===== config.mk =====
export PLATFORM = asap7
export DESIGN_NAME = outputconditioner
export DESIGN_NICKNAME = d
export VERILOG_FILES = /design/src/rtl/outputconditioner.sv
export SDC_FILE = /design/constraint.sdc
export NUM_CORES = 1
export LEC_CHECK = 0
export ABC_AREA = 1
export BUFFER_PORTS_ARGS = -buffer_cell BUFx4_ASAP7_75t_R
export CORE_MARGIN = 1
export CORE_UTILIZATION = 51
export CORNER = WC
export DETAILED_ROUTE_END_ITERATION = 10
export MAX_ROUTING_LAYER = M5
export PLACE_DENSITY = 0.76
export SKIP_LAST_GASP = 1
export SYNTH_ARGS = -nofsm -noshare
export SYNTH_HDL_FRONTEND = slang
export SYNTH_SLANG_ARGS = --single-unit
export TNS_END_PERCENT = 20

===== constraint.sdc =====
# times in ps, capacitances in fF
create_clock -name clk -period 320 [get_ports clk]
set_input_delay 32 -clock clk [delete_from_list [all_inputs] [get_ports clk]]
set_output_delay 32 -clock clk [all_outputs]
set_load 2 [all_outputs]

===== src/rtl/outputconditioner.sv =====
// Purpose: debounced/dwell-limited level output driven by set/clear requests, with edge and conflict pulses.
// Latency: one clock from a sampled request to sigout/busy/edge outputs; all outputs registered.
// Backpressure: none; requests arriving during a dwell collapse into one pending flag (latest wins).
module outputconditioner #(
   parameter int counterwidth = 3,
   parameter int holdtime     = 3
) (
   input  logic clk,
   input  logic reset_n,
   input  logic setreq,
   input  logic clrreq,
   output logic sigout,
   output logic busy,
   output logic positiveedge,
   output logic negativeedge,
   output logic conflict
);

   typedef enum logic [1:0] {
      STABLELOW  = 2'd0,
      HOLDHIGH   = 2'd1,
      STABLEHIGH = 2'd2,
      HOLDLOW    = 2'd3
   } state_t;

   localparam logic [counterwidth-1:0] CNT_LAST = counterwidth'(holdtime);
   localparam logic [counterwidth-1:0] CNT_ONE  = counterwidth'(1);
   localparam logic [counterwidth-1:0] CNT_ZERO = '0;

   state_t                  state_q, state_d;
   logic [counterwidth-1:0] cnt_q, cnt_d;
   logic                    pend_q, pend_d;
   logic                    sigout_q, sigout_d;
   logic                    busy_q, busy_d;
   logic                    pos_q, pos_d;
   logic                    neg_q, neg_d;
   logic                    conf_q, conf_d;

   logic set_only, clr_only, pend_n;

   assign set_only = setreq & ~clrreq;
   assign clr_only = clrreq & ~setreq;

   // FSM state, dwell counter and pending flag registers
   always_ff @(posedge clk or negedge reset_n) begin
      if (!reset_n) begin
         state_q <= STABLELOW;
         cnt_q   <= CNT_ZERO;
         pend_q  <= 1'b0;
      end else begin
         state_q <= state_d;
         cnt_q   <= cnt_d;
         pend_q  <= pend_d;
      end
   end

   // Next-state logic: request handling, dwell counting and hold expiry
   always_comb begin
      state_d = state_q;
      cnt_d   = cnt_q;
      pend_d  = pend_q;
      pend_n  = pend_q;
      case (state_q)
         STABLELOW: begin
            if (set_only) begin
               state_d = HOLDHIGH;
               cnt_d   = CNT_ZERO;
               pend_d  = 1'b0;
            end
         end
         STABLEHIGH: begin
            if (clr_only) begin
               state_d = HOLDLOW;
               cnt_d   = CNT_ZERO;
               pend_d  = 1'b0;
            end
         end
         HOLDHIGH, HOLDLOW: begin
            // A request opposite to the held level arms the flag, an equal one disarms it.
            if (state_q == HOLDHIGH) begin
               if (clr_only)      pend_n = 1'b1;
               else if (set_only) pend_n = 1'b0;
            end else begin
               if (set_only)      pend_n = 1'b1;
               else if (clr_only) pend_n = 1'b0;
            end
            if (cnt_q == CNT_LAST) begin
               cnt_d  = CNT_ZERO;
               pend_d = 1'b0;
               if (pend_n) state_d = (state_q == HOLDHIGH) ? HOLDLOW : HOLDHIGH;
               else        state_d = (state_q == HOLDHIGH) ? STABLEHIGH : STABLELOW;
            end else begin
               cnt_d  = cnt_q + CNT_ONE;
               pend_d = pend_n;
            end
         end
         default: begin
            state_d = STABLELOW;
            cnt_d   = CNT_ZERO;
            pend_d  = 1'b0;
         end
      endcase
   end

   // Output decode from the upcoming state; edges fire only when the level actually flips
   always_comb begin
      sigout_d = (state_d == HOLDHIGH) || (state_d == STABLEHIGH);
      busy_d   = (state_d == HOLDHIGH) || (state_d == HOLDLOW);
      pos_d    = (state_d == HOLDHIGH) && (state_q != HOLDHIGH) && (state_q != STABLEHIGH);
      neg_d    = (state_d == HOLDLOW) && (state_q != HOLDLOW) && (state_q != STABLELOW);
      conf_d   = setreq & clrreq;
   end

   // Registered outputs
   always_ff @(posedge clk or negedge reset_n) begin
      if (!reset_n) begin
         sigout_q <= 1'b0;
         busy_q   <= 1'b0;
         pos_q    <= 1'b0;
         neg_q    <= 1'b0;
         conf_q   <= 1'b0;
      end else begin
         sigout_q <= sigout_d;
         busy_q   <= busy_d;
         pos_q    <= pos_d;
         neg_q    <= neg_d;
         conf_q   <= conf_d;
      end
   end

   assign sigout       = sigout_q;
   assign busy         = busy_q;
   assign positiveedge = pos_q;
   assign negativeedge = neg_q;
   assign conflict     = conf_q;

endmodule

# Word-level counts from Yosys, hierarchy flattened
# Index checks and enable logic that the tools add are counted.
dict set report classes {
  add_sub_neg 1
  eq_ne 12
  muxes 19
  n_bitwise 5
  n_reduce_logical 10
}
# cell count
set op_table {}
lappend op_table {{two-way mux 2 bit} 6}
lappend op_table {{two-way mux 3 bit} 3}
lappend op_table {{case mux 3 bit (3 select lines)} 1}
lappend op_table {{== test 2 bit (second input constant)} 4}
lappend op_table {{!= test 2 bit (second input constant)} 4}
lappend op_table {{two-way mux 1 bit} 7}
lappend op_table {{case mux 2 bit (3 select lines)} 1}
lappend op_table {{== test 2 x 1 -> 1 bit (second input constant)} 2}
lappend op_table {{logical AND 1 bit} 4}
lappend op_table {{adder 3 x 1 -> 3 bit (second input constant)} 1}
lappend op_table {{AND 1 bit} 3}
lappend op_table {{== test 3 x 2 -> 1 bit (second input constant)} 1}
lappend op_table {{case mux 1 bit (3 select lines)} 1}
lappend op_table {{logical NOT 2 bit} 1}
lappend op_table {{logical OR 1 bit} 2}
lappend op_table {{!= test 2 x 1 -> 1 bit (second input constant)} 1}
lappend op_table {{NOT 1 bit} 2}
lappend op_table {{AND reduction 2 bit} 1}
lappend op_table {{nonzero test 2 bit} 1}
lappend op_table {{OR reduction 2 bit} 1}
dict set report word_totals {
  register_bits 11
  out_inout_bits 5
  word_cells 55
}

# Depth between registers and ports, before layout
# Gate-level depths: netlist of the first run.
dict set report depth {
  word_depth 12
  mapped_depth 8
  mapped_depth_nobuf 7
}

# Worst setup path after synthesis of the first run
# Ideal clock, no wire load.
dict set report synth_timing {
  kind {register to register}
  startpoint {register state_q[1]}
  endpoint {register sigout_q, in the netlist sigout}
  arrival_time_ps 295.5
  setup_slack_ps -11.4
  path_stages_with_launch 8
  path_buffers 0
  cell_sequence {DFFASRHQNx1 > INVx2 > NAND2x1 > NOR2x1 > NOR3x2 > INVx1 > OAI21x1 > NAND2x1}
}
dict set report synth_between {
  elab_chain_cells 8
  elab_cells_between_ends 17
  cone_classes {5 x eq/ne; 9 x mux; 3 x reduce/logical}
}
# item line_no
set synth_rtl {}
lappend synth_rtl {{start, declared} 30} ;# state_t state_q, state_d;
lappend synth_rtl {{start signal, assigned} 51} ;# state_q <= state_d;
lappend synth_rtl {{== test 2 x 1 -> 1 bit} -}
lappend synth_rtl {{two-way mux 1 bit} 80} ;# if (state_q == HOLDHIGH) begin
lappend synth_rtl {{two-way mux 1 bit} 63} ;# case (state_q)
lappend synth_rtl {{two-way mux 2 bit} 90} ;# if (pend_n) state_d = (state_q == HOLDHIGH) ? HOLDLOW : HOLDHIGH;
lappend synth_rtl {{two-way mux 2 bit} 87} ;# if (cnt_q == CNT_LAST) begin
lappend synth_rtl {{case mux 2 bit (3 select lines) (*)} 63}
lappend synth_rtl {{== test 2 x 1 -> 1 bit or == test 2 bit (tied branches)} 107} ;# sigout_d = (state_d == HOLDHIGH) || (state_d == STABLEHIGH);
lappend synth_rtl {{logical OR 1 bit (*)} 107}
lappend synth_rtl {{via sigout_d} 33} ;# logic sigout_q, sigout_d;
lappend synth_rtl {{end signal, assigned} 123} ;# sigout_q <= sigout_d;
lappend synth_rtl {{end, declared} 33}
# The timed path passes the listed nets; every way through them passes the cells marked *. The select of a mux whose other input is x is not followed.
# A chain may end at the register's enable or synchronous reset.

# Worst setup path after layout of the first run
dict set report layout_timing {
  startpoint {register state_q[0]}
  endpoint {register pos_q, in the netlist positiveedge}
}
dict set report layout_between {
  elab_chain_cells 9
  elab_cells_between_ends 19
  cone_classes {6 x eq/ne; 9 x mux; 4 x reduce/logical}
}
# item line_no
set layout_rtl {}
lappend layout_rtl {{== test 2 x 1 -> 1 bit} -}
lappend layout_rtl {{two-way mux 1 bit} 80}
lappend layout_rtl {{two-way mux 1 bit} 63}
lappend layout_rtl {{two-way mux 2 bit} 90}
lappend layout_rtl {{two-way mux 2 bit} 87}
lappend layout_rtl {{case mux 2 bit (3 select lines)} 63}
lappend layout_rtl {{== test 2 x 1 -> 1 bit} 109} ;# pos_d = (state_d == HOLDHIGH) && (state_q != HOLDHIGH) && (state_q != STABLEHIGH);
lappend layout_rtl {{logical AND 1 bit} 109}
lappend layout_rtl {{logical AND 1 bit (*)} 109}
lappend layout_rtl {{via pos_d} 35} ;# logic pos_q, pos_d;
lappend layout_rtl {{end signal, assigned} 125} ;# pos_q <= pos_d;
lappend layout_rtl {{end, declared} 35}
# Marks and branches as above.

==> reports/results.ini, run 1 <==
[clock_network]
clock_path_buffers = 2
cts_tree = done
cts_root_buf = BUFx2
clk_latency_ps = 58
cts.reportedPaths.clkPinSlew_ps = 30
cts_sinks = 10
htreeDepth = 1
numCtsBuffers = 3

[finish]
num-fill-cells = 119
drive_gt1_frac = 0.3689
num_antenna_cells = 0
syn2layout_area_growth_pct = 31.33
fin_area_um2 = 13.08
final_nets = 109

[placement]
globalplace.congestion = 0.5163
dp.final_hpwl_um = 128.8
place_ws_ps = -10.29
dpl-instance-area_um2 = 12.55
io_buffer_count = 8

[route]
avgRoutedWirePerCell_um = 1.200
antenna_left = 0
via_count = 640
drc = 0
drt-initial-drc-count = 12
firstDrtPassIters = 2
viasPerCell = 4.741
wl_um = 162

[outcome]
violations = negative setup slack
status = finished with violations

[floorplan]
dieHeight_um = 6.418
rows = 16
core_area_um2 = 18.90
dieArea_um2 = 41.19
start_util = 0.5270
die_x_um = 6.418
design.portCount = 9

[yosys]
ys_seq_area_frac = 0.3807
ys_seq_elements = 10
yosys_warnings = 1
synth_top_area_share = 0.3807
ys.flop_type = DFFASRHQNx1
synth_commonest_cells = 12 x NAND2x1, 11 x INVx1, 10 x DFFASRHQNx1
postSynthCellCount = 72
synthesis.area_um2 = 9.958
yosysTopAreaCell = DFFASRHQNx1
syn_area_per_cell_um2 = 0.1383
yosys.cell_count.top_type = NAND2x1
synth_cell_types = 20
ys_async_sr_fraction = 1.000
synth_area_leaders = DFFASRHQNx1 38%, NAND2x1 11%, NOR2x1 7.9%

[worst_setup_path]
critPathRequiredTime_ps = 351
crit_path_start_kind = flip-flop
arrival_ps = 360
crit_type = reg2reg
crit_fanout = 8
endpoint_kind = flip-flop

[sta]
rsz0062_at_grt = true
finClkSkew_ps = 4.514
worst_slack_ps = -9.401
setup_viol = 2
clock.fmax_mhz = 3036
maxSlewHeadroom = 0.7698
finalCritPeriodShare = 1.029
final-max-slew-violation-count = 0
min_period_ps = 329.4
tightest_slew_ps = 73.67
holdWs_ps = 19.67
hold_viol = 0

[pwr]
vdd_drop_max_uv = 5204
p_per_area_nw_per_um2 = 15390
leakage_nw = 119.5
p_total_mw = 0.2013

[global_route]
grt_pass1_wl_um = 279
grt_overflow = 0
grt_pass1_vias = 655
grt_use_total = 0.07196
grt_max_degree = 11

[flow_run]
maxCapViolCount = 0

[worst_hold_path]
hold_class = in2reg

## per-stage QoR
stage,instances,setup TNS (ps),utilization
after detailed placement,128,-18.00,0.6644
final,135,-15.85,0.6921
after CTS,134,-15.50,0.6883
after global placement,128,-5.013,0.6644
after global routing,135,-49.68,0.6921
after floorplan,81,-11.08,-
## cell type report
| type | instances | area, um^2 | share of cell area |
|---|---|---|---|
| repair buffers | 20 | 1.779 | 0.1360 |
| inverters | 15 | 0.8456 | 0.06466 |
| tie cells | 10 | 0.4374 | 0.03344 |
| multi-input cells | 45 | 5.074 | 0.3880 |
| clock buffers | 3 | 0.2187 | 0.01672 |
| flip-flops and latches | 10 | 3.791 | 0.2899 |
| well taps | 32 | 0.9331 | 0.07135 |
## logic make-up after synthesis
logic type             count (synthesis)  share of synthesized area
other                                  1                   0.004392
buffers and inverters                 16                     0.1113
flip-flops                            10                     0.3807
AND/OR/NAND/NOR                       32                     0.3529
AO/OA/AOI/OAI                         13                     0.1508
## critical path: stages, from the launching register on
cell         delay, ps
DFFASRHQNx1         96
BUFx6f              46
NOR2x1              30
NAND2x1             21
NAND2x1             21
OAI21x1             32
NAND2x2             26
AND2x4              30
## path summary, 6_finish.rpt
check / start / end / slack (ps) / cells past startpoint
max: state_q[0]$_DFF_PN0_ / positiveedge$_DFF_PN0_ / -9 / 7
min: clrreq / conflict$_DFF_PN0_ / 20 / 2
max reg2reg: state_q[0]$_DFF_PN0_ / positiveedge$_DFF_PN0_ / -9 / 7
min reg2reg: cnt_q[2]$_DFFE_PN0P_ / cnt_q[2]$_DFFE_PN0P_ / 96 / 1
max in group asynchronous: reset_n / state_q[0]$_DFF_PN0_ / 268 / 3
min in group asynchronous: reset_n / pend_q$_DFF_PN0_ / 25 / 3
## metal layers
metal / up-vias / GRT usage / wire length, um
M6: 0 / - / 0
M2: 339 / 0.1052 / 56
M1: 267 / - / -
M3: 27 / 0.1227 / 86
M7: - / - / 0
M4: 7 / 0.01111 / 11
M5: 0 / 0.02899 / 7
## power breakdown
part	total (mW)	internal (mW)	switching, mW
Clock	0.0170	0.00750	0.00946
Sequential	0.0483	0.0431	0.00514
Combinational	0.136	0.0591	0.0768
Total	0.201	0.110	0.0914
## state kept, by name (all words and copies together), names as in the netlist
register / flops
pend_q: 1
state_q: 2
positiveedge: 1
conflict: 1
cnt_q: 3
negativeedge: 1
sigout: 1
## layout by cell type (no fill, tap or decap)
master / instances
BUFx2: 13
INVx1: 11
NAND2x1: 11
DFFASRHQNx1: 10
TIEHIx1: 10
NOR2x1: 9
BUFx4: 8
NAND2x2: 5
OAI21x1: 5
AOI21x1: 4
INVx2: 3
AND2x2: 2
AO21x1: 2
INVx11: 1
NOR3x2: 1
NOR2x2: 1
OR2x6: 1
NAND3x1: 1
AND2x4: 1
AOI22x1: 1
AO22x1: 1
BUFx3: 1
BUFx6f: 1
## repair_timing
item	CTS	global route
pin swaps	0	2
setup buffers	1	1
hold buffers	2	0
gates resized for setup	1	0
endpoints found under the setup margin	3	3
hold endpoints to repair	10	0
(Power assumes the default switching activity.)
==> run 2: changes to the inputs <==
==> constraint.sdc (replaced) <==
# times in ps, capacitances in fF
create_clock -name clk -period 320 [get_ports clk]
set_input_delay 16 -clock clk [delete_from_list [all_inputs] [get_ports clk]]
set_output_delay 16 -clock clk [all_outputs]
set_load 2 [all_outputs]
==> run 2 against run 1 <==
Net effect: the run still ends with negative setup slack unresolved; sequential share of layout area down 0.32 points; register-to-register slack barely moved; global-route usage is the same; critical endpoint unchanged; clock skew up 0.092 ps; flip-flop and latch count unchanged; cell count increased by 1.5%; setup slack gained 0.78 ps; combinational power about the same; largest cell class unchanged; die area unchanged; wire length is 1.2% higher; non-clock buffer count increased by 2; design area grew 1.1%.
==> reports/results.ini, run 2 (same netlist as run 1, synthesis figures left out) <==
[worst_setup_path]
crit_type = reg2reg
path_cells = BUFx6f > NOR2x1 > NAND2x1 > NAND2x1 > OAI21x1 > NAND2x2 > AND2x4
rr_worst_depth = 7
critPathRequiredTime_ps = 351
crit_fanout = 8
endpoint_kind = flip-flop
crit_path_start_kind = flip-flop
critPathTopFamily = simple AND/OR/NAND/NOR gates
cp.depth = 7
path_buf_inv = 1
arrival_ps = 360
crit_path_frequent_cell = NAND2x1
slowest_delay_ps = 96
cp_slowest_cell = DFFASRHQNx1

[floorplan]
dieArea_um2 = 41.19
core_area_um2 = 18.90
dieHeight_um = 6.418
design.portCount = 9
start_util = 0.5270
rows = 16
die_x_um = 6.418

[sta]
hold_viol = 0
min_period_ps = 328.6
worst_slack_ps = -8.621
holdWs_ps = 9.767
maxSlewHeadroom = 0.7698
finClkSkew_ps = 4.607
clock.fmax_mhz = 3043
finalCritPeriodShare = 1.027
tightest_slew_ps = 73.68
rsz0062_at_grt = true
final-max-slew-violation-count = 0
setup_viol = 2

[placement]
place_ws_ps = -10.29
io_buffer_count = 8
placedCellCount = 128
dp.final_hpwl_um = 128.8
dpl-instance-area_um2 = 12.55
globalplace.congestion = 0.5163

[route]
viasPerCell = 4.752
wl_um = 164
via_count = 651
antenna_left = 0
firstDrtPassIters = 2
avgRoutedWirePerCell_um = 1.197
drt-initial-drc-count = 8
drc = 0

[global_route]
grt_use_total = 0.07196
grt_max_degree = 11
grt_overflow = 0
grt_pass1_wl_um = 279
grt_pass1_vias = 655

[finish]
num_antenna_cells = 0
final_cells = 137
fin_area_um2 = 13.22
regMostFlops = cnt_q
syn2layout_area_growth_pct = 32.80
multi_input_comb_area_um2 = 5.074
num-fill-cells = 119
final_common_cell = BUFx2
register_area_um2 = 3.791
fin_util = 0.6998
final_nets = 111
drive_gt1_frac = 0.3810
largest_reg_flops = 3
reg_top3 = cnt_q x3, state_q x2
final_cell_mix = 15 x BUFx2, 11 x INVx1, 11 x NAND2x1

[worst_hold_path]
hold_class = in2async

[clock_network]
clock_path_buffers = 2
cts_root_buf = BUFx2
clk_latency_ps = 58
cts_sinks = 10
htreeDepth = 1
numCtsBuffers = 3
cts_tree = done
cts.reportedPaths.clkPinSlew_ps = 30

[flow_run]
maxCapViolCount = 0

[pwr]
leakage_nw = 121.8
vdd_drop_max_uv = 5217
p_per_area_nw_per_um2 = 15250

[outcome]
violations = negative setup slack
status = finished with violations

==> run 2: repair_timing <==
action | 4_1_cts | 5_1_grt
gates resized for setup | 1 | 0
hold buffers | 2 | 2
pin swaps | 0 | 2
setup buffers | 1 | 1
endpoints found under the hold margin | 10 | 1
endpoints found under the setup margin | 2 | 2
==> run 2: path summary, 6_finish.rpt <==
kind / from / to / slack [ps]
min in group clk: setreq / conflict$_DFF_PN0_ / 31
min: reset_n / cnt_q[2]$_DFFE_PN0P_ / 10
max in group asynchronous: reset_n / state_q[0]$_DFF_PN0_ / 285
max reg2reg: state_q[0]$_DFF_PN0_ / positiveedge$_DFF_PN0_ / -9
max: state_q[0]$_DFF_PN0_ / positiveedge$_DFF_PN0_ / -9
min reg2reg: cnt_q[2]$_DFFE_PN0P_ / cnt_q[2]$_DFFE_PN0P_ / 96
==> run 2: tightest hold or removal path: stages <==
cell and delay [ps]:
BUFx2 19, BUFx4 30, BUFx2 48
==> run 2: metal layers <==
metal  track usage  wire [um]
M2          0.1052         53
M3          0.1227         90
M4         0.01111         12
M5         0.02899          7
M6               -          0
M7               -          0
==> run 2: cell type report <==
type / instances / share of cell area
Clock buffer: 3 / 0.01654
Inverter: 15 / 0.06395
Timing Repair Buffer: 22 / 0.1455
Multi-Input combinational cell: 45 / 0.3837
Sequential cell: 10 / 0.2867
Tie cell: 10 / 0.03308
Tap cell: 32 / 0.07056
==> run 2: power by group <==
group	internal, mW	leakage (nW)	switching [mW]	total (mW)
Clock	0.00750	2.83	0.00951	0.0170
Sequential	0.0431	23.0	0.00513	0.0483
Combinational	0.0593	96.0	0.0769	0.136
==> run 2: per-stage QoR <==
stage	TNS, ps	power [mW]
6_report	-15.13	0.2017
4_1_cts	-14.41	0.2009
2_1_floorplan	-11.08	0.1565
3_5_place_dp	-18.00	0.1818
3_3_place_gp	-5.013	0.1797
5_1_grt	-41.29	0.2112
==> run 3: changes to the inputs <==
--- a/config.mk
+++ b/config.mk
@@ -6,13 +6,14 @@
 export NUM_CORES = 1
 export LEC_CHECK = 0
 export ABC_AREA = 1
-export BUFFER_PORTS_ARGS = -buffer_cell BUFx4_ASAP7_75t_R
+export BUFFER_PORTS_ARGS = -buffer_cell BUFx2_ASAP7_75t_R
 export CORE_MARGIN = 1
 export CORE_UTILIZATION = 51
 export CORNER = WC
 export DETAILED_ROUTE_END_ITERATION = 10
 export MAX_ROUTING_LAYER = M5
 export PLACE_DENSITY = 0.76
+export SKIP_CTS_REPAIR_TIMING = 1
 export SKIP_LAST_GASP = 1
 export SYNTH_ARGS = -nofsm -noshare
 export SYNTH_HDL_FRONTEND = slang
==> run 3 against run 2 <==
Net effect: the flow still finishes with violations (negative setup slack); sequential power hardly changed; worst hold slack better by 14 ps; design area is 0.11% lower; combinational power hardly changed; clock power hardly changed; cell count is 1.5% higher; flip-flop and latch count stayed put; largest cell class unchanged; largest power group unchanged.
==> reports/results.ini, run 3 (same netlist as run 1, synthesis figures left out) <==
[outcome]
status = finished with violations
violations = negative setup slack

[finish]
largest_reg_flops = 3
final_nets = 113
final_cells = 139
num_antenna_cells = 0
regMostFlops = cnt_q
fin_util = 0.6991
drive_gt1_frac = 0.4019
final_cell_mix = 24 x BUFx2, 11 x INVx1, 11 x NAND2x1
syn2layout_area_growth_pct = 32.65
reg_top3 = cnt_q x3, state_q x2
num-fill-cells = 121
final_common_cell = BUFx2
fin_area_um2 = 13.21

[sta]
hold_viol = 0
min_period_ps = 330.8
finClkSkew_ps = 3.309
clock.fmax_mhz = 3023
rsz0062_at_grt = true
tightest_slew_ps = 71.20
setup_viol = 3
final-max-slew-violation-count = 0
fin_tns_setup_ps = -25.79
worst_slack_ps = -10.82
maxSlewHeadroom = 0.7775
finalCritPeriodShare = 1.034

[global_route]
grt_pass1_vias = 637
grt_max_degree = 11
grt_pass1_wl_um = 269
grt_use_total = 0.07130
grt_overflow = 0

[placement]
place_ws_ps = -10.59
globalplace.congestion = 0.5239
placedCellCount = 128
dp.final_hpwl_um = 127.6
dpl-instance-area_um2 = 12.32
io_buffer_count = 8

[clock_network]
numCtsBuffers = 3
htreeDepth = 1
cts.reportedPaths.clkPinSlew_ps = 29
clk_latency_ps = 58
cts_sinks = 10
clock_path_buffers = 2
cts_root_buf = BUFx2
cts_tree = done

[floorplan]
start_util = 0.5270
rows = 16
dieHeight_um = 6.418
design.portCount = 9
die_x_um = 6.418
dieArea_um2 = 41.19
core_area_um2 = 18.90

[route]
viasPerCell = 4.820
avgRoutedWirePerCell_um = 1.158
via_count = 670
drt-initial-drc-count = 6
drc = 0
antenna_left = 0
wl_um = 161
firstDrtPassIters = 2

[worst_setup_path]
arrival_ps = 364
crit_path_start_kind = flip-flop
crit_fanout = 8
endpoint_kind = flip-flop
critPathRequiredTime_ps = 353
crit_type = reg2reg

[pwr]
switching_share = 0.4617
combPwrFrac = 0.675
pwr-share-seq = 0.240
switchingPower_mw = 0.09309
p_int_mw = 0.1084
p_per_area_nw_per_um2 = 15260
p_clk_frac = 0.085
leakage_nw = 117.7
vdd_drop_max_uv = 4515

[flow_run]
maxCapViolCount = 0

[worst_hold_path]
hold_class = in2async

==> run 3: critical path, cell delays in order (launching register included) <==
cell and delay, ps:
DFFASRHQNx1 91, BUFx6f 45, INVx11 13, NAND2x2 28, NAND2x2 17, NAND2x1 20
OAI21x1 31, NAND2x2 29, AND2x4 29
==> run 3: power by group through the flow <==
stage               sequential, mW  clock, mW  combinational (mW)
floorplan                   0.0517          0               0.105
global placement            0.0486          0               0.128
detailed placement          0.0488          0               0.129
CTS                         0.0482     0.0171               0.130
global route                0.0489     0.0186               0.143
finish                      0.0483     0.0172               0.136
==> run 3: per-stage QoR <==
| stage | power, mW | hold WS [ps] |
|---|---|---|
| finish | 0.2016 | 23.45 |
| global placement | 0.1765 | 24.40 |
| CTS | 0.1951 | -43.58 |
| floorplan | 0.1565 | -12.25 |
| global route | 0.2107 | 21.09 |
| detailed placement | 0.1782 | 24.99 |
==> run 3: cell type report <==
class | instances | area, um^2 | share of cell area
tie | 10 | 0.4374 | 0.03311
timing repair buffer | 24 | 1.852 | 0.1402
sequential | 10 | 3.791 | 0.2870
clock buffer | 3 | 0.2187 | 0.01656
tap | 32 | 0.9331 | 0.07064
multi-input combinational | 45 | 5.132 | 0.3885
inverter | 15 | 0.8456 | 0.06402
==> run 3: final timing paths <==
kind                                      startpoint                      to  slack, ps  cells past startpoint
worst max-delay path            state_q[0]$_DFF_PN0_  positiveedge$_DFF_PN0_        -11                      8
worst min register to register  cnt_q[2]$_DFFE_PN0P_    cnt_q[2]$_DFFE_PN0P_         96                      1
max in group asynchronous                    reset_n  positiveedge$_DFF_PN0_        272                      4
min in group clk                              setreq      conflict$_DFF_PN0_         25                      3
worst min-delay path                         reset_n        pend_q$_DFF_PN0_         23                      4
worst max register to register  state_q[0]$_DFF_PN0_  positiveedge$_DFF_PN0_        -11                      8
==> run 3: routing by layer <==
layer,vias to the layer above,GRT usage,wire length [um]
M1,275,-,-
M2,359,0.09889,57
M3,24,0.1157,89
M4,12,0.01515,6
M5,0,0.03830,8
M6,0,-,0
M7,-,-,0
